--- src/rtl/barrier_pkg.sv ---
// Shared definitions for the 14-lane AND barrier controller: state encoding and default sizes.
// The optional timeout is enabled by defining BARRIER_TIMEOUT_EN.
package barrier_pkg;

    localparam int BARRIER_N  = 14;
    localparam int BARRIER_TW = 8;

    typedef enum logic [1:0] {
        S_IDLE  = 2'd0,
        S_ARMED = 2'd1,
        S_FIRE  = 2'd2,
        S_TOUT  = 2'd3
    } state_t;

endpackage

--- src/rtl/barrier_and_reduce.sv ---
// Wide AND reduction deciding barrier completion: every enabled lane must have arrived.
// Kept as its own module so it can be swapped for a library wide-AND macro.
module barrier_and_reduce
    import barrier_pkg::*;
#(
    parameter int W = BARRIER_N
) (
    input  logic [W-1:0] sticky_next,
    input  logic [W-1:0] mask_q,
    output logic         done
);

    logic [W-1:0] lane_ok;

    // A disabled lane always counts as arrived.
    for (genvar gi = 0; gi < W; gi++) begin : g_lane
        assign lane_ok[gi] = sticky_next[gi] | ~mask_q[gi];
    end

    assign done = &lane_ok;

endmodule

--- src/rtl/and14_barrier_ctrl.sv ---
// Barrier controller: sticky masked arrival flags, single-cycle completion pulse.
// Define BARRIER_TIMEOUT_EN to add the TMO port, cycle counter and TOUT abort state.
module and14_barrier_ctrl
    import barrier_pkg::*;
#(
    parameter int N = BARRIER_N
`ifdef BARRIER_TIMEOUT_EN
    ,
    parameter int TW = BARRIER_TW
`endif
) (
    input  logic          CK,
    input  logic          RSTN,
    input  logic          ARM,
    input  logic [N-1:0]  MASK,
    input  logic [N-1:0]  A,
`ifdef BARRIER_TIMEOUT_EN
    input  logic [TW-1:0] TMO,
`endif
    output logic          Z0,
    output logic          TOUT,
    output logic          BUSY,
    output logic [N-1:0]  ARRIVED
);

    state_t       state_q, state_d;
    logic [N-1:0] mask_q, mask_d;
    logic [N-1:0] sticky_q, sticky_d;
    logic [N-1:0] sticky_next;
    logic         done;

`ifdef BARRIER_TIMEOUT_EN
    logic [TW-1:0] cnt_q, cnt_d;
    logic          tmo_hit;

    // TMO of zero disables the abort at run time.
    assign tmo_hit = (TMO != '0) && (cnt_q == TMO - 1'b1);
`endif

    assign sticky_next = sticky_q | (A & mask_q);

    barrier_and_reduce #(
        .W (N)
    ) u_and_reduce (
        .sticky_next (sticky_next),
        .mask_q      (mask_q),
        .done        (done)
    );

    always_comb begin
        state_d  = state_q;
        mask_d   = mask_q;
        sticky_d = sticky_q;
`ifdef BARRIER_TIMEOUT_EN
        cnt_d    = cnt_q;
`endif
        case (state_q)
            S_IDLE: begin
                if (ARM) begin
                    mask_d   = MASK;
                    sticky_d = A & MASK;
`ifdef BARRIER_TIMEOUT_EN
                    cnt_d    = '0;
`endif
                    state_d  = S_ARMED;
                end
            end
            S_ARMED: begin
                sticky_d = sticky_next;
                // Completion takes priority over a coincident timeout.
                if (done) begin
                    state_d = S_FIRE;
                end
`ifdef BARRIER_TIMEOUT_EN
                else if (tmo_hit) begin
                    state_d = S_TOUT;
                end else begin
                    cnt_d = cnt_q + 1'b1;
                end
`endif
            end
            S_FIRE:  state_d = S_IDLE;
            S_TOUT:  state_d = S_IDLE;
            default: state_d = S_IDLE;
        endcase
    end

    always_ff @(posedge CK or negedge RSTN) begin
        if (!RSTN) begin
            state_q  <= S_IDLE;
            mask_q   <= '0;
            sticky_q <= '0;
`ifdef BARRIER_TIMEOUT_EN
            cnt_q    <= '0;
`endif
        end else begin
            state_q  <= state_d;
            mask_q   <= mask_d;
            sticky_q <= sticky_d;
`ifdef BARRIER_TIMEOUT_EN
            cnt_q    <= cnt_d;
`endif
        end
    end

    assign Z0      = (state_q == S_FIRE);
    assign BUSY    = (state_q != S_IDLE);
    assign ARRIVED = sticky_q;
`ifdef BARRIER_TIMEOUT_EN
    assign TOUT    = (state_q == S_TOUT);
`else
    assign TOUT    = 1'b0;
`endif

endmodule

--- config.mk ---
export PLATFORM = ihp-sg13g2
export DESIGN_NAME = and14_barrier_ctrl
export DESIGN_NICKNAME = d
export VERILOG_FILES = /design/src/rtl/barrier_pkg.sv /design/src/rtl/barrier_and_reduce.sv /design/src/rtl/and14_barrier_ctrl.sv
export SDC_FILE = /design/constraint.sdc
export NUM_CORES = 1
export LEC_CHECK = 0
export ABC_AREA = 1
export BUFFER_PORTS_ARGS = -buffer_cell sg13g2_buf_2
export CAP_MARGIN = 10
export CORE_ASPECT_RATIO = 1.25
export CORE_MARGIN = 20
export CORE_UTILIZATION = 30
export CTS_CLUSTER_DIAMETER = 40
export CTS_CLUSTER_SIZE = 4
export DETAILED_ROUTE_END_ITERATION = 8
export PLACE_DENSITY = 0.51
export SYNTH_ARGS = -nofsm -noshare
export SYNTH_HDL_FRONTEND = slang
export SYNTH_SLANG_ARGS = --single-unit
--- constraint.sdc ---
create_clock -name CK -period 0.92 [get_ports CK]
set_input_delay 0.138 -clock CK [delete_from_list [all_inputs] [get_ports CK]]
set_output_delay 0.138 -clock CK [all_outputs]
set_load 0.02 [all_outputs]
# Word-level counts from Yosys, hierarchy flattened
# Cells that the tools add are included.
# totals
ff_bits,30
out_inout_bits,17
elab_cells,52
# classes
n_bitwise,31
n_mux,5
eq_ne,5
reduce_logical,8
# ops
op,n
14-bit AND,2
14-bit one-hot mux with 2 select lines,1
14-bit 2-to-1 mux,1
1-bit inverter,14
1-bit OR,14
14-bit OR,1
14-bit AND reduction,1
2-bit one-hot mux with 3 select lines,1
2-bit AND reduction,3
2-bit equality test (second input constant),2
2-bit 2-to-1 mux,2
2-bit != test (second input constant),2
2-bit nonzero test,2
2-bit by 1-bit equality test with 1-bit output (second input constant),1
2-bit zero test,1
2-bit OR reduction,1

# Logic depth before layout (Yosys ltp)
# Gate-level depths: netlist of run 1.
# depth
ltp_word,6
depth_mapped,8
ltp_nobuf,8

# Cells and area by module
# A second synthesis of run 1 with hierarchy kept.
# hier_totals
hier_cells,231
area_unflattened_um2,3207.8
# by_module_without_submodules
mod,area_each_um2,cells_per_inst,instances
and14_barrier_ctrl,2884.9,193,1
barrier_and_reduce,322.9,38,1

# Worst setup path after synthesis of run 1
# Ideal clock, no wire load.
# synth_path
kind,reg2reg
start,reg state_q[0]
end,"reg sticky_q[4], in the netlist ARRIVED[4]"
setup_slack_ns,0.104
synth_period_minus_slack_ns,0.816
setup_time_ns,0.127
arrival_time_ns,0.689
stages_incl_launch_ff,8
path_cell_list,dfrbpq_1 inv_2 nor2_2 nor2_2 buf_8 a21oi_2 o21ai_1 o21ai_1
# synth_via
elab_chain_len,3
elab_cells_between_ends,6
# synth_rtl
element,line,text
from (decl),and14_barrier_ctrl.sv:26,"state_t state_q, state_d;"
from (signal assigned),and14_barrier_ctrl.sv:97,state_q <= state_d;
2-bit by 1-bit equality test with 1-bit output or 2-bit zero test (tied branches),and14_barrier_ctrl.sv:57,case (state_q)
2-bit nonzero test (no line) or 2-bit != test (tied branches),--,
2-bit AND reduction (no line),--,
to (signal assigned),and14_barrier_ctrl.sv:99,sticky_q <= sticky_d;
to (decl),and14_barrier_ctrl.sv:28,"logic [N-1:0] sticky_q, sticky_d;"
# Parallel ways exist; a longest one is shown, timed or not.
# A chain may end at the register's enable or synchronous reset.

# Final worst setup path of run 1
# layout_path
start,reg state_q[1]
end,"reg sticky_q[6], in the netlist ARRIVED[6]"
# Same word-level chain as after synthesis.

==> results of run 1 <==
## flip-flops by register name, summed over array words and instances, names as in the netlist
signal,count
ARRIVED,14
state_q,2
mask_q,14
## synth_stat cells, drive strengths merged
library cell	instances
a21oi	28
nor2b	3
nor3	14
dfrbpq	30
nor2	26
inv	26
buf	7
a21o	8
nand4	6
nand2b	6
nand3	6
tielo	1
nand2	21
o21ai	16
## final cells by class
class,instances,area [sq um]
multi-input cells,134,1198
tie cells,1,7.258
clock buffers,9,130.6
flip-flops and latches,30,1470
repair buffers,65,609.6
inverters,26,147.0
fillers,616,5674
clock inverters,2,10.89
## worst min path at each step
stage	from	endpoint	slack [ns]	depth (start not counted)
6_report	MASK[9]	mask_q[9]$_DFFE_PN0P_	0.1	3
5_1_grt	MASK[1]	mask_q[1]$_DFFE_PN0P_	0.08	3
4_1_cts	MASK[9]	mask_q[9]$_DFFE_PN0P_	0.09	3
3_5_place_dp	mask_q[13]$_DFFE_PN0P_	mask_q[13]$_DFFE_PN0P_	0.29	2
3_3_place_gp	mask_q[4]$_DFFE_PN0P_	mask_q[4]$_DFFE_PN0P_	0.29	2
2_1_floorplan	RSTN	ARRIVED[0]$_DFFE_PN0P_	0.24	0
## power groups by stage
| stage | Sequential (uW) | Clock [uW] | Combinational (uW) |
|---|---|---|---|
| after floorplan | 3050 | 0 | 1180 |
| after global placement | 2950 | 0 | 2050 |
| after detailed placement | 2940 | 0 | 2090 |
| after CTS | 2930 | 699 | 2080 |
| after global routing | 3000 | 761 | 2320 |
| final | 2920 | 679 | 2060 |
## through the flow
| stage | hold slack [ns] | area [sq um] |
|---|---|---|
| global route | 0.08249 | 3573 |
| CTS | 0.08992 | 3560 |
| detailed placement | 0.2937 | 3418 |
| global placement | 0.2912 | 3418 |
| finish | 0.09755 | 3573 |
| floorplan | 0.2350 | 2901 |
## logic make-up after synthesis
logic type | share of synthesized area, %
other | 0.2502
AO/OA/AOI/OAI | 17.82
AND/OR/NAND/NOR | 23.45
flip-flops | 50.66
buffers and inverters | 7.817
## worst reg2reg max path, stage delays in order, from the launching register on
cell	delay, ns
dfrbpq_1	0.22
nor2_2	0.09
nor2_2	0.10
buf_8	0.11
inv_2	0.09
o21ai_1	0.11
## routing by layer
layer / vias up / GRT usage [%] / routed length (microns)
Metal1: 813 / - / -
Metal2: 654 / 13.70 / 3734
Metal3: 9 / 7.585 / 2761
Metal4: 0 / 0 / 50
Metal5: - / 0 / 0
==> run_results.csv, run 1 <==
group,metric,value,unit
critical_path,crit_fanout,8,
drt,vias_per_cell,5.528,
logic_synthesis,syn-cell-area,2901,sq um
clock_tree,postCtsSetupRepairBufs,0,
placed_design,dp_slack,0.06902,ns
layout,stdcell_count,267,
clock_tree,insertion_delay,0.22,ns
logic_synthesis,seq_area_frac_synth,50.66,%
placed_design,globalplace.congestion,0.5051,
logic_synthesis,synthCells,198,
sta,finalCritPeriodShare,92.16,%
clock_tree,cts_made_buffers,9,
critical_path,r2r_cells,5,
floorplan,start_util,31.38,%
pwr,p_clk_share,12.0,%
critical_path,cp.required,1.01,ns
sta,fin_setup_tns,0,ns
clock_tree,clk_path_buf_depth,2,
drt,routed_wl,6546,microns
floorplan,ios,48,
sta,clock.fmax,1179,MHz
pwr,power_density,1585,nW/um^2
critical_path,r2r_slack,0.07,ns
logic_synthesis,ys_ff_latch,30,
sta,setup_violations,0,
clock_tree,clock_sinks,30,
critical_path,crit_cells,5,
layout,final_common_cell,"buf_2",
drt,route.detailed.drc,0,
floorplan,die_w,128.0,microns
floorplan,num_tap_cells,0,
drt,drt.antenna.violating_nets,0,
critical_path,endpoint_kind,"flop",
pwr,p_sw_share,31.55,%
pwr,p_total,5661,uW
critical_path,critPathMostFrequentCell,"nor2_2",
pwr,peakVddDrop,20.87,mV
critical_path,max_stage_delay,0.22,ns
logic_synthesis,synth_cell_types,21,
placed_design,dp_cells,256,
floorplan,coreArea,9246,sq um
drt,post_drt_wl_per_cell,24.52,microns
drt,dr.pass1.iters,4,
sta,drv_fanout,0,
layout,utilization,38.64,%
global_route,grt_pass1_vias,1622,
floorplan,die_y,149.9,microns
layout,drive_gt1_share,27.72,%
global_route,grt_util_all_layers,5.136,%
sta,setup_ws,0.07216,ns
logic_synthesis,synth_nets,229,
sta,finClkSkew,0.002006,ns
placed_design,place_hpwl,5255,microns
layout,layout_common_cells,"buf_2 (51), dfrbpq_1 (30), inv_1 (25), a21oi_1 (25), nor2_1 (24)",
clock_tree,post_cts_resized,0,
critical_path,critPathCapture,"ARRIVED[6]$_DFFE_PN0P_",
run,maxCapViolations,0,
critical_path,crit_arrival,0.94,ns
drt,num_vias,1476,
pwr,leakage,0.3687,uW
floorplan,die_area,19190,sq um
logic_synthesis,synth_top_area_share,50.66,%
logic_synthesis,yosys_warnings,1,
logic_synthesis,yosysTopAreaCell,"dfrbpq_1",
logic_synthesis,synthTopCellsByArea,"dfrbpq_1 (51%), a21oi_1 (7.8%), nor2_1 (6.0%)",
pwr,switchingPower,1786,uW
critical_path,r2r_end,"ARRIVED[6]$_DFFE_PN0P_",
critical_path,rr_startpoint,"state_q[1]$_DFFE_PN0P_",
clock_tree,cts_tree,"done",
sta,slew_viol_final,0,
global_route,grt_pass1_wl,10330,microns
critical_path,crit_family,"flip-flops",
critical_path,worstPathCellList,"nor2_2 -> nor2_2 -> buf_8 -> inv_2 -> o21ai_1",
layout,antenna-diode-count,0,
sta,min_period,0.8478,ns
critical_path,worst-path-buf-inv,2,
clock_tree,holdBufCountCts,0,
placed_design,place.port_buffers,46,
global_route,grt_max_degree,9,
global_route,antenna_found_initial,0,
critical_path,critical_path_class,"flop to flop",
sta,slew_headroom,93.83,%
layout,area_growth,23.14,%
layout,nNetsFinal,298,
logic_synthesis,avgSynthCellArea,14.65,sq um
floorplan,rows,28,
pwr,pwr-share-comb,36.4,%
global_route,grt_overflow_total,0,
critical_path,crit_path_start,"state_q[1]$_DFFE_PN0P_",
pwr,p_int,3875,uW
clock_tree,cts_max_level,3,
critical_path,start_kind,"flop",
pwr,share_seq_of_total_power,51.6,%
sta,tightest_slew,0.1547,ns
outcome,status,"completed",
critical_path,cp_slowest_cell,"dfrbpq_1",
clock_tree,cts_root_buf,"buf_4",
drt,drtIter0Drc,46,
sta,hold_viol,0,
clock_tree,clk_pin_slew,0.04,ns
sta,rsz0062_at_grt,"false",
min_path,hold_path.class,"input pin to flop",
Note: power is estimated with default switching activity, not from simulation.
==> run 2: changes to the inputs <==
--- a/config.mk
+++ b/config.mk
@@ -12,9 +12,10 @@
 export CORE_MARGIN = 20
 export CORE_UTILIZATION = 30
 export CTS_CLUSTER_DIAMETER = 40
-export CTS_CLUSTER_SIZE = 4
+export CTS_CLUSTER_SIZE = 6
 export DETAILED_ROUTE_END_ITERATION = 8
-export PLACE_DENSITY = 0.51
+export PLACE_DENSITY_LB_ADDON = 0.3
+export SKIP_CTS_REPAIR_TIMING = 1
 export SYNTH_ARGS = -nofsm -noshare
 export SYNTH_HDL_FRONTEND = slang
 export SYNTH_SLANG_ARGS = --single-unit
==> run_results.csv, run 2 (synthesis gave the netlist of run 1 again) <==
group,metric,value,unit
clock_tree,cts_tree,"done",
critical_path,crit_fanout,7,
min_path,min_path_cells,3,
critical_path,r2r_cells,7,
drt,wl_metal4,61,microns
floorplan,rows,28,
sta,finClkSkew,0.003789,ns
drt,route.detailed.drc,0,
layout,area_growth,22.39,%
layout,nNetsFinal,296,
pwr,share_seq_of_total_power,52.0,%
sta,tightest_slew,0.1559,ns
critical_path,cp_slowest_cell,"dfrbpq_1",
drt,wl_metal3,2743,microns
sta,rsz0062_at_grt,"false",
placed_design,place_hpwl,5177,microns
sta,min_period,0.8353,ns
global_route,grt_pass1_vias,1547,
drt,dr.pass1.iters,4,
critical_path,worstPathCellList,"inv_2 -> nor2_2 -> inv_2 -> buf_4 -> a21oi_1 -> o21ai_1 -> o21ai_1",
min_path,hold_path.class,"input pin to flop",
layout,fillers,611,
clock_tree,clock_sinks,30,
placed_design,globalplace.congestion,0.5040,
pwr,p_sw_share,31.65,%
clock_tree,cts_max_level,3,
clock_tree,clk_pin_slew,0.04,ns
sta,setup_violations,0,
layout,drive_gt1_share,28.30,%
pwr,switchingPower,1783,uW
global_route,grt_max_degree,9,
clock_tree,insertion_delay,0.22,ns
pwr,p_int,3851,uW
critical_path,endpoint_kind,"flop",
sta,clock.fmax,1197,MHz
drt,vias_per_cell,5.521,
critical_path,max_stage_delay,0.20,ns
outcome,status,"completed",
drt,metal2_length,3574,microns
pwr,pwr-share-comb,35.9,%
drt,routed_wl,6378,microns
clock_tree,clk_path_buf_depth,2,
floorplan,die_w,128.0,microns
sta,drv_fanout,0,
global_route,antenna_found_initial,0,
layout,stdcell_count,265,
layout,layout_common_cells,"buf_2 (53), dfrbpq_1 (30), inv_1 (25), a21oi_1 (25), nor2_1 (24)",
drt,post_drt_wl_per_cell,24.07,microns
sta,fin_setup_tns,0,ns
global_route,grt_overflow_total,0,
floorplan,die_area,19190,sq um
layout,final_common_cell,"buf_2",
pwr,peakVddDrop,6.133,mV
sta,hold_viol,0,
placed_design,place.port_buffers,46,
critical_path,critical_path_class,"flop to flop",
layout,antenna-diode-count,0,
floorplan,ios,48,
floorplan,start_util,31.38,%
floorplan,die_y,149.9,microns
drt,drt.antenna.violating_nets,0,
critical_path,crit_arrival,0.93,ns
clock_tree,cts_root_buf,"buf_4",
critical_path,cp.required,1.01,ns
floorplan,coreArea,9246,sq um
drt,drtIter0Drc,48,
critical_path,start_kind,"flop",
floorplan,num_tap_cells,0,
placed_design,dp_cells,253,
pwr,p_clk_share,12.1,%
pwr,leakage,0.3699,uW
run,maxCapViolations,0,
sta,finalCritPeriodShare,90.79,%
global_route,grt_pass1_wl,9756,microns
sta,slew_headroom,93.78,%
clock_tree,cts_made_buffers,9,
pwr,power_density,1587,nW/um^2
drt,num_vias,1463,
sta,slew_viol_final,0,
global_route,grt_util_all_layers,4.840,%
## run 2: metal layers
| layer | GRT usage (%) | part of all wire [%] |
|---|---|---|
| Metal2 | 12.36 | 56 |
| Metal4 | 0 | 0.96 |
| Metal3 | 7.566 | 43 |
| Metal5 | 0 | 0 |
## run 2: cell type report
type	instances	area (sq um)	area share, %
clock buffers	9	130.6	3.679
clock inverters	2	10.89	0.3066
inverters	26	147.0	4.139
multi-input cells	134	1201	33.83
flip-flops and latches	30	1470	41.39
tie cells	1	7.258	0.2044
repair buffers	63	584.2	16.45
## run 2: worst max-delay path: cells and delay by family, from the launching register on
family	cells	cell delay, ns
AOI/OAI and AO/OA	3	0.17
buffers and inverters	3	0.24
DFF	1	0.20
and+or+nand+nor	1	0.08
## run 2: metrics by stage
stage | worst slack (ns) | cell area (sq um) | hold WS (ns) | utilization [%] | total power [uW]
6_report | 0.08470 | 3551 | 0.09719 | 38.40 | 5635
5_1_grt | 0.004512 | 3551 | 0.08311 | 38.40 | 6012
4_1_cts | 0.01299 | 3540 | 0.08810 | 38.28 | 5688
3_5_place_dp | 0.02874 | 3398 | 0.2956 | 36.75 | 4991
3_3_place_gp | 0.05524 | 3398 | 0.2940 | 36.75 | 4965
2_1_floorplan | 0.1040 | 2901 | 0.2350 | - | 4223
## run 2: path summary, 6_finish.rpt
check                                  startpoint                 endpoint  slack [ns]
max reg2reg                state_q[0]$_DFFE_PN0P_  ARRIVED[10]$_DFFE_PN0P_        0.08
min                                       MASK[3]    mask_q[3]$_DFFE_PN0P_         0.1
max in group asynchronous                    RSTN  ARRIVED[12]$_DFFE_PN0P_        0.57
min in group asynchronous                    RSTN   ARRIVED[5]$_DFFE_PN0P_        0.14
min reg2reg                 mask_q[0]$_DFFE_PN0P_    mask_q[0]$_DFFE_PN0P_        0.30
max                        state_q[0]$_DFFE_PN0P_  ARRIVED[10]$_DFFE_PN0P_        0.08
## run 2: power by group through the flow
stage,clock network (uW),logic (uW),registers (uW)
floorplan,0,1180,3050
global placement,0,2020,2950
detailed placement,0,2040,2950
CTS,707,2050,2930
global route,759,2270,2980
finish,684,2020,2930
==> run 3: changes to the inputs <==
--- a/config.mk
+++ b/config.mk
@@ -18,4 +18,6 @@
 export SKIP_CTS_REPAIR_TIMING = 1
 export SYNTH_ARGS = -nofsm -noshare
 export SYNTH_HDL_FRONTEND = slang
+export SYNTH_HIERARCHICAL = 1
 export SYNTH_SLANG_ARGS = --single-unit
+export TNS_END_PERCENT = 10
==> run_results.csv, run 3 <==
group,metric,value,unit
outcome,status,"completed",
sta,tightest_slew,0.1685,ns
pwr,switchingPower,1954,uW
critical_path,critical_path_class,"flop to flop",
sta,min_period,0.8444,ns
drt,routed_wl,6925,microns
sta,drv_fanout,0,
critical_path,endpoint_kind,"flop",
logic_synthesis,syn-cell-area,3208,sq um
placed_design,place.port_buffers,46,
layout,drive_gt1_share,34.54,%
drt,drt.antenna.violating_nets,0,
clock_tree,cts_made_buffers,9,
pwr,pwr-share-comb,39.2,%
logic_synthesis,synth_compound_area_share,4.580,%
min_path,holdCritStartpoint,"MASK[12]",
critical_path,r2r_slack,0.08,ns
logic_synthesis,avgSynthCellArea,13.89,sq um
sta,finalCritPeriodShare,91.78,%
clock_tree,clk_pin_slew,0.04,ns
logic_synthesis,synth_cell_types,19,
critical_path,start_kind,"flop",
layout,nNetsFinal,335,
floorplan,die_y,155.6,microns
floorplan,coreArea,10100,sq um
global_route,antenna_found_initial,0,
drt,drtIter0Drc,31,
critical_path,rr_startpoint,"mask_q[2]$_DFFE_PN0P_",
critical_path,crit_arrival,0.95,ns
logic_synthesis,synthTopCellsByArea,"dfrbpq_1 (46%), nand2_1 (15%), nand3_1 (7.9%)",
placed_design,placed_cell_area,3714,sq um
floorplan,die_area,20620,sq um
layout,antenna-diode-count,0,
logic_synthesis,yosysMostFrequentCell,"nand2_1",
floorplan,ios,48,
logic_synthesis,yosys_warnings,4,
placed_design,place_hpwl,5576,microns
sta,clock.fmax,1184,MHz
global_route,grt_max_degree,9,
clock_tree,insertion_delay,0.22,ns
drt,dr.pass1.iters,4,
global_route,grt_pass1_wl,10870,microns
logic_synthesis,yosysTopAreaCell,"dfrbpq_1",
clock_tree,cts_max_level,3,
pwr,share_seq_of_total_power,49.4,%
pwr,peakVddDrop,18.75,mV
clock_tree,cts_root_buf,"buf_4",
sta,setup_ws,0.07560,ns
run,maxCapViolations,0,
layout,area_growth,20.98,%
global_route,grt_pass1_vias,1724,
floorplan,start_util,31.75,%
pwr,p_int,4049,uW
sta,slew_headroom,93.28,%
global_route,grt_util_all_layers,4.894,%
placed_design,globalplace.congestion,0.4990,
sta,finClkSkew,0.003310,ns
min_path,hold_path.class,"input pin to flop",
logic_synthesis,synth_top_area_share,45.82,%
drt,num_vias,1626,
drt,vias_per_cell,5.349,
drt,route.detailed.drc,0,
critical_path,r2r_end,"state_q[1]$_DFFE_PN0P_",
layout,fillers,676,
critical_path,r2r_cells,9,
logic_synthesis,seq_area_frac_synth,45.82,%
drt,wl_metal3,2942,microns
clock_tree,clk_path_buf_depth,2,
sta,setup_violations,0,
pwr,power_density,1547,nW/um^2
drt,metal2_length,3883,microns
logic_synthesis,ys_ff_latch,30,
min_path,min_path_cells,3,
logic_synthesis,synth_ff_type,"dfrbpq_1",
global_route,grt_overflow_total,0,
pwr,p_clk_share,11.4,%
logic_synthesis,synth_commonest_cells,"nand2_1 (67), dfrbpq_1 (30), nand3_1 (28)",
layout,fin_area,3881,sq um
min_path,hold_end,"mask_q[12]$_DFFE_PN0P_",
critical_path,cp.required,1.02,ns
clock_tree,clock_sinks,30,
layout,utilization,38.42,%
layout,layout_common_cells,"nand2_1 (65), buf_2 (56), nand3_1 (28)",
layout,final_common_cell,"nand2_1",
logic_synthesis,synth_nets,262,
logic_synthesis,synth_comb_area_leader,"simple AND/OR/NAND/NOR gates",
clock_tree,cts_tree,"done",
placed_design,dp_slack,0.04080,ns
logic_synthesis,synthCells,231,
pwr,leakage,0.4037,uW
logic_synthesis,synthXorXnorAreaFrac,0,%
pwr,p_sw_share,32.55,%
logic_synthesis,synth_mux_area_share,0,%
logic_synthesis,synthSimpleGateAreaFrac,39.14,%
drt,wl_metal4,98,microns
floorplan,rows,29,
sta,hold_viol,0,
floorplan,num_tap_cells,0,
critical_path,crit_fanout,3,
floorplan,die_w,132.5,microns
drt,post_drt_wl_per_cell,22.78,microns
sta,slew_viol_final,0,
-- run 3: cells by family after synthesis --
family	after synthesis
flip-flops	30
AND/OR/NAND/NOR	143
buffers and inverters	41
AO/OA/AOI/OAI	16
other	1
-- run 3: worst max-delay path by stage --
| stage | startpoint | endpoint | depth (start not counted) |
|---|---|---|---|
| 6_report | mask_q[2]$_DFFE_PN0P_ | state_q[1]$_DFFE_PN0P_ | 9 |
| 5_1_grt | mask_q[11]$_DFFE_PN0P_ | state_q[1]$_DFFE_PN0P_ | 7 |
| 4_1_cts | state_q[1]$_DFFE_PN0P_ | Z0 | 3 |
| 3_5_place_dp | A[8] | state_q[1]$_DFFE_PN0P_ | 10 |
| 3_3_place_gp | A[8] | state_q[1]$_DFFE_PN0P_ | 10 |
| 2_1_floorplan | ARRIVED[6]$_DFFE_PN0P_ | state_q[1]$_DFFE_PN0P_ | 8 |
-- run 3: worst max-delay path: stages, from the launching register on --
cell	delay, ns
dfrbpq_2	0.20
nand2_1	0.05
nand2b_1	0.06
inv_2	0.03
nand2_2	0.03
nand2_2	0.05
nor2_2	0.07
nand2_2	0.06
nor2_2	0.06
and3_1	0.12
-- run 3: stage by stage --
step                  TNS (ns)  hold slack (ns)  total power (uW)  instances
finish                       0          0.09616              6003        304
global route        -0.0006867          0.08205              6438        304
CTS                          0          0.08621              6029        304
detailed placement           0           0.2942              5319        293
global placement             0           0.2903              5296        293
floorplan                    0           0.2350              4569        231
-- run 3: power groups by stage --
stage	registers, uW	clock network [uW]	logic (uW)
floorplan	3080	0	1490
global placement	2960	0	2340
detailed placement	2970	0	2350
CTS	2950	709	2370
global route	3020	770	2640
finish	2970	684	2350
-- run 3: layer usage --
layer   vias to the layer above  share of wire, %  global-route usage (%)
Metal1                      894                 -                       -
Metal2                      710                56                   12.60
Metal3                       22                42                   7.621
Metal4                        0               1.4                       0
Metal5                        -                 0                       0
-- run 3: layout make-up --
| type | instances | area, sq um | share of cell area (%) |
|---|---|---|---|
| Multi-Input combinational cell | 159 | 1413 | 36.42 |
| Tie cell | 1 | 7.258 | 0.1870 |
| Clock inverter | 2 | 10.89 | 0.2805 |
| Sequential cell | 30 | 1484 | 38.24 |
| Inverter | 31 | 194.1 | 5.002 |
| Timing Repair Buffer | 72 | 640.5 | 16.50 |
| Clock buffer | 9 | 130.6 | 3.366 |
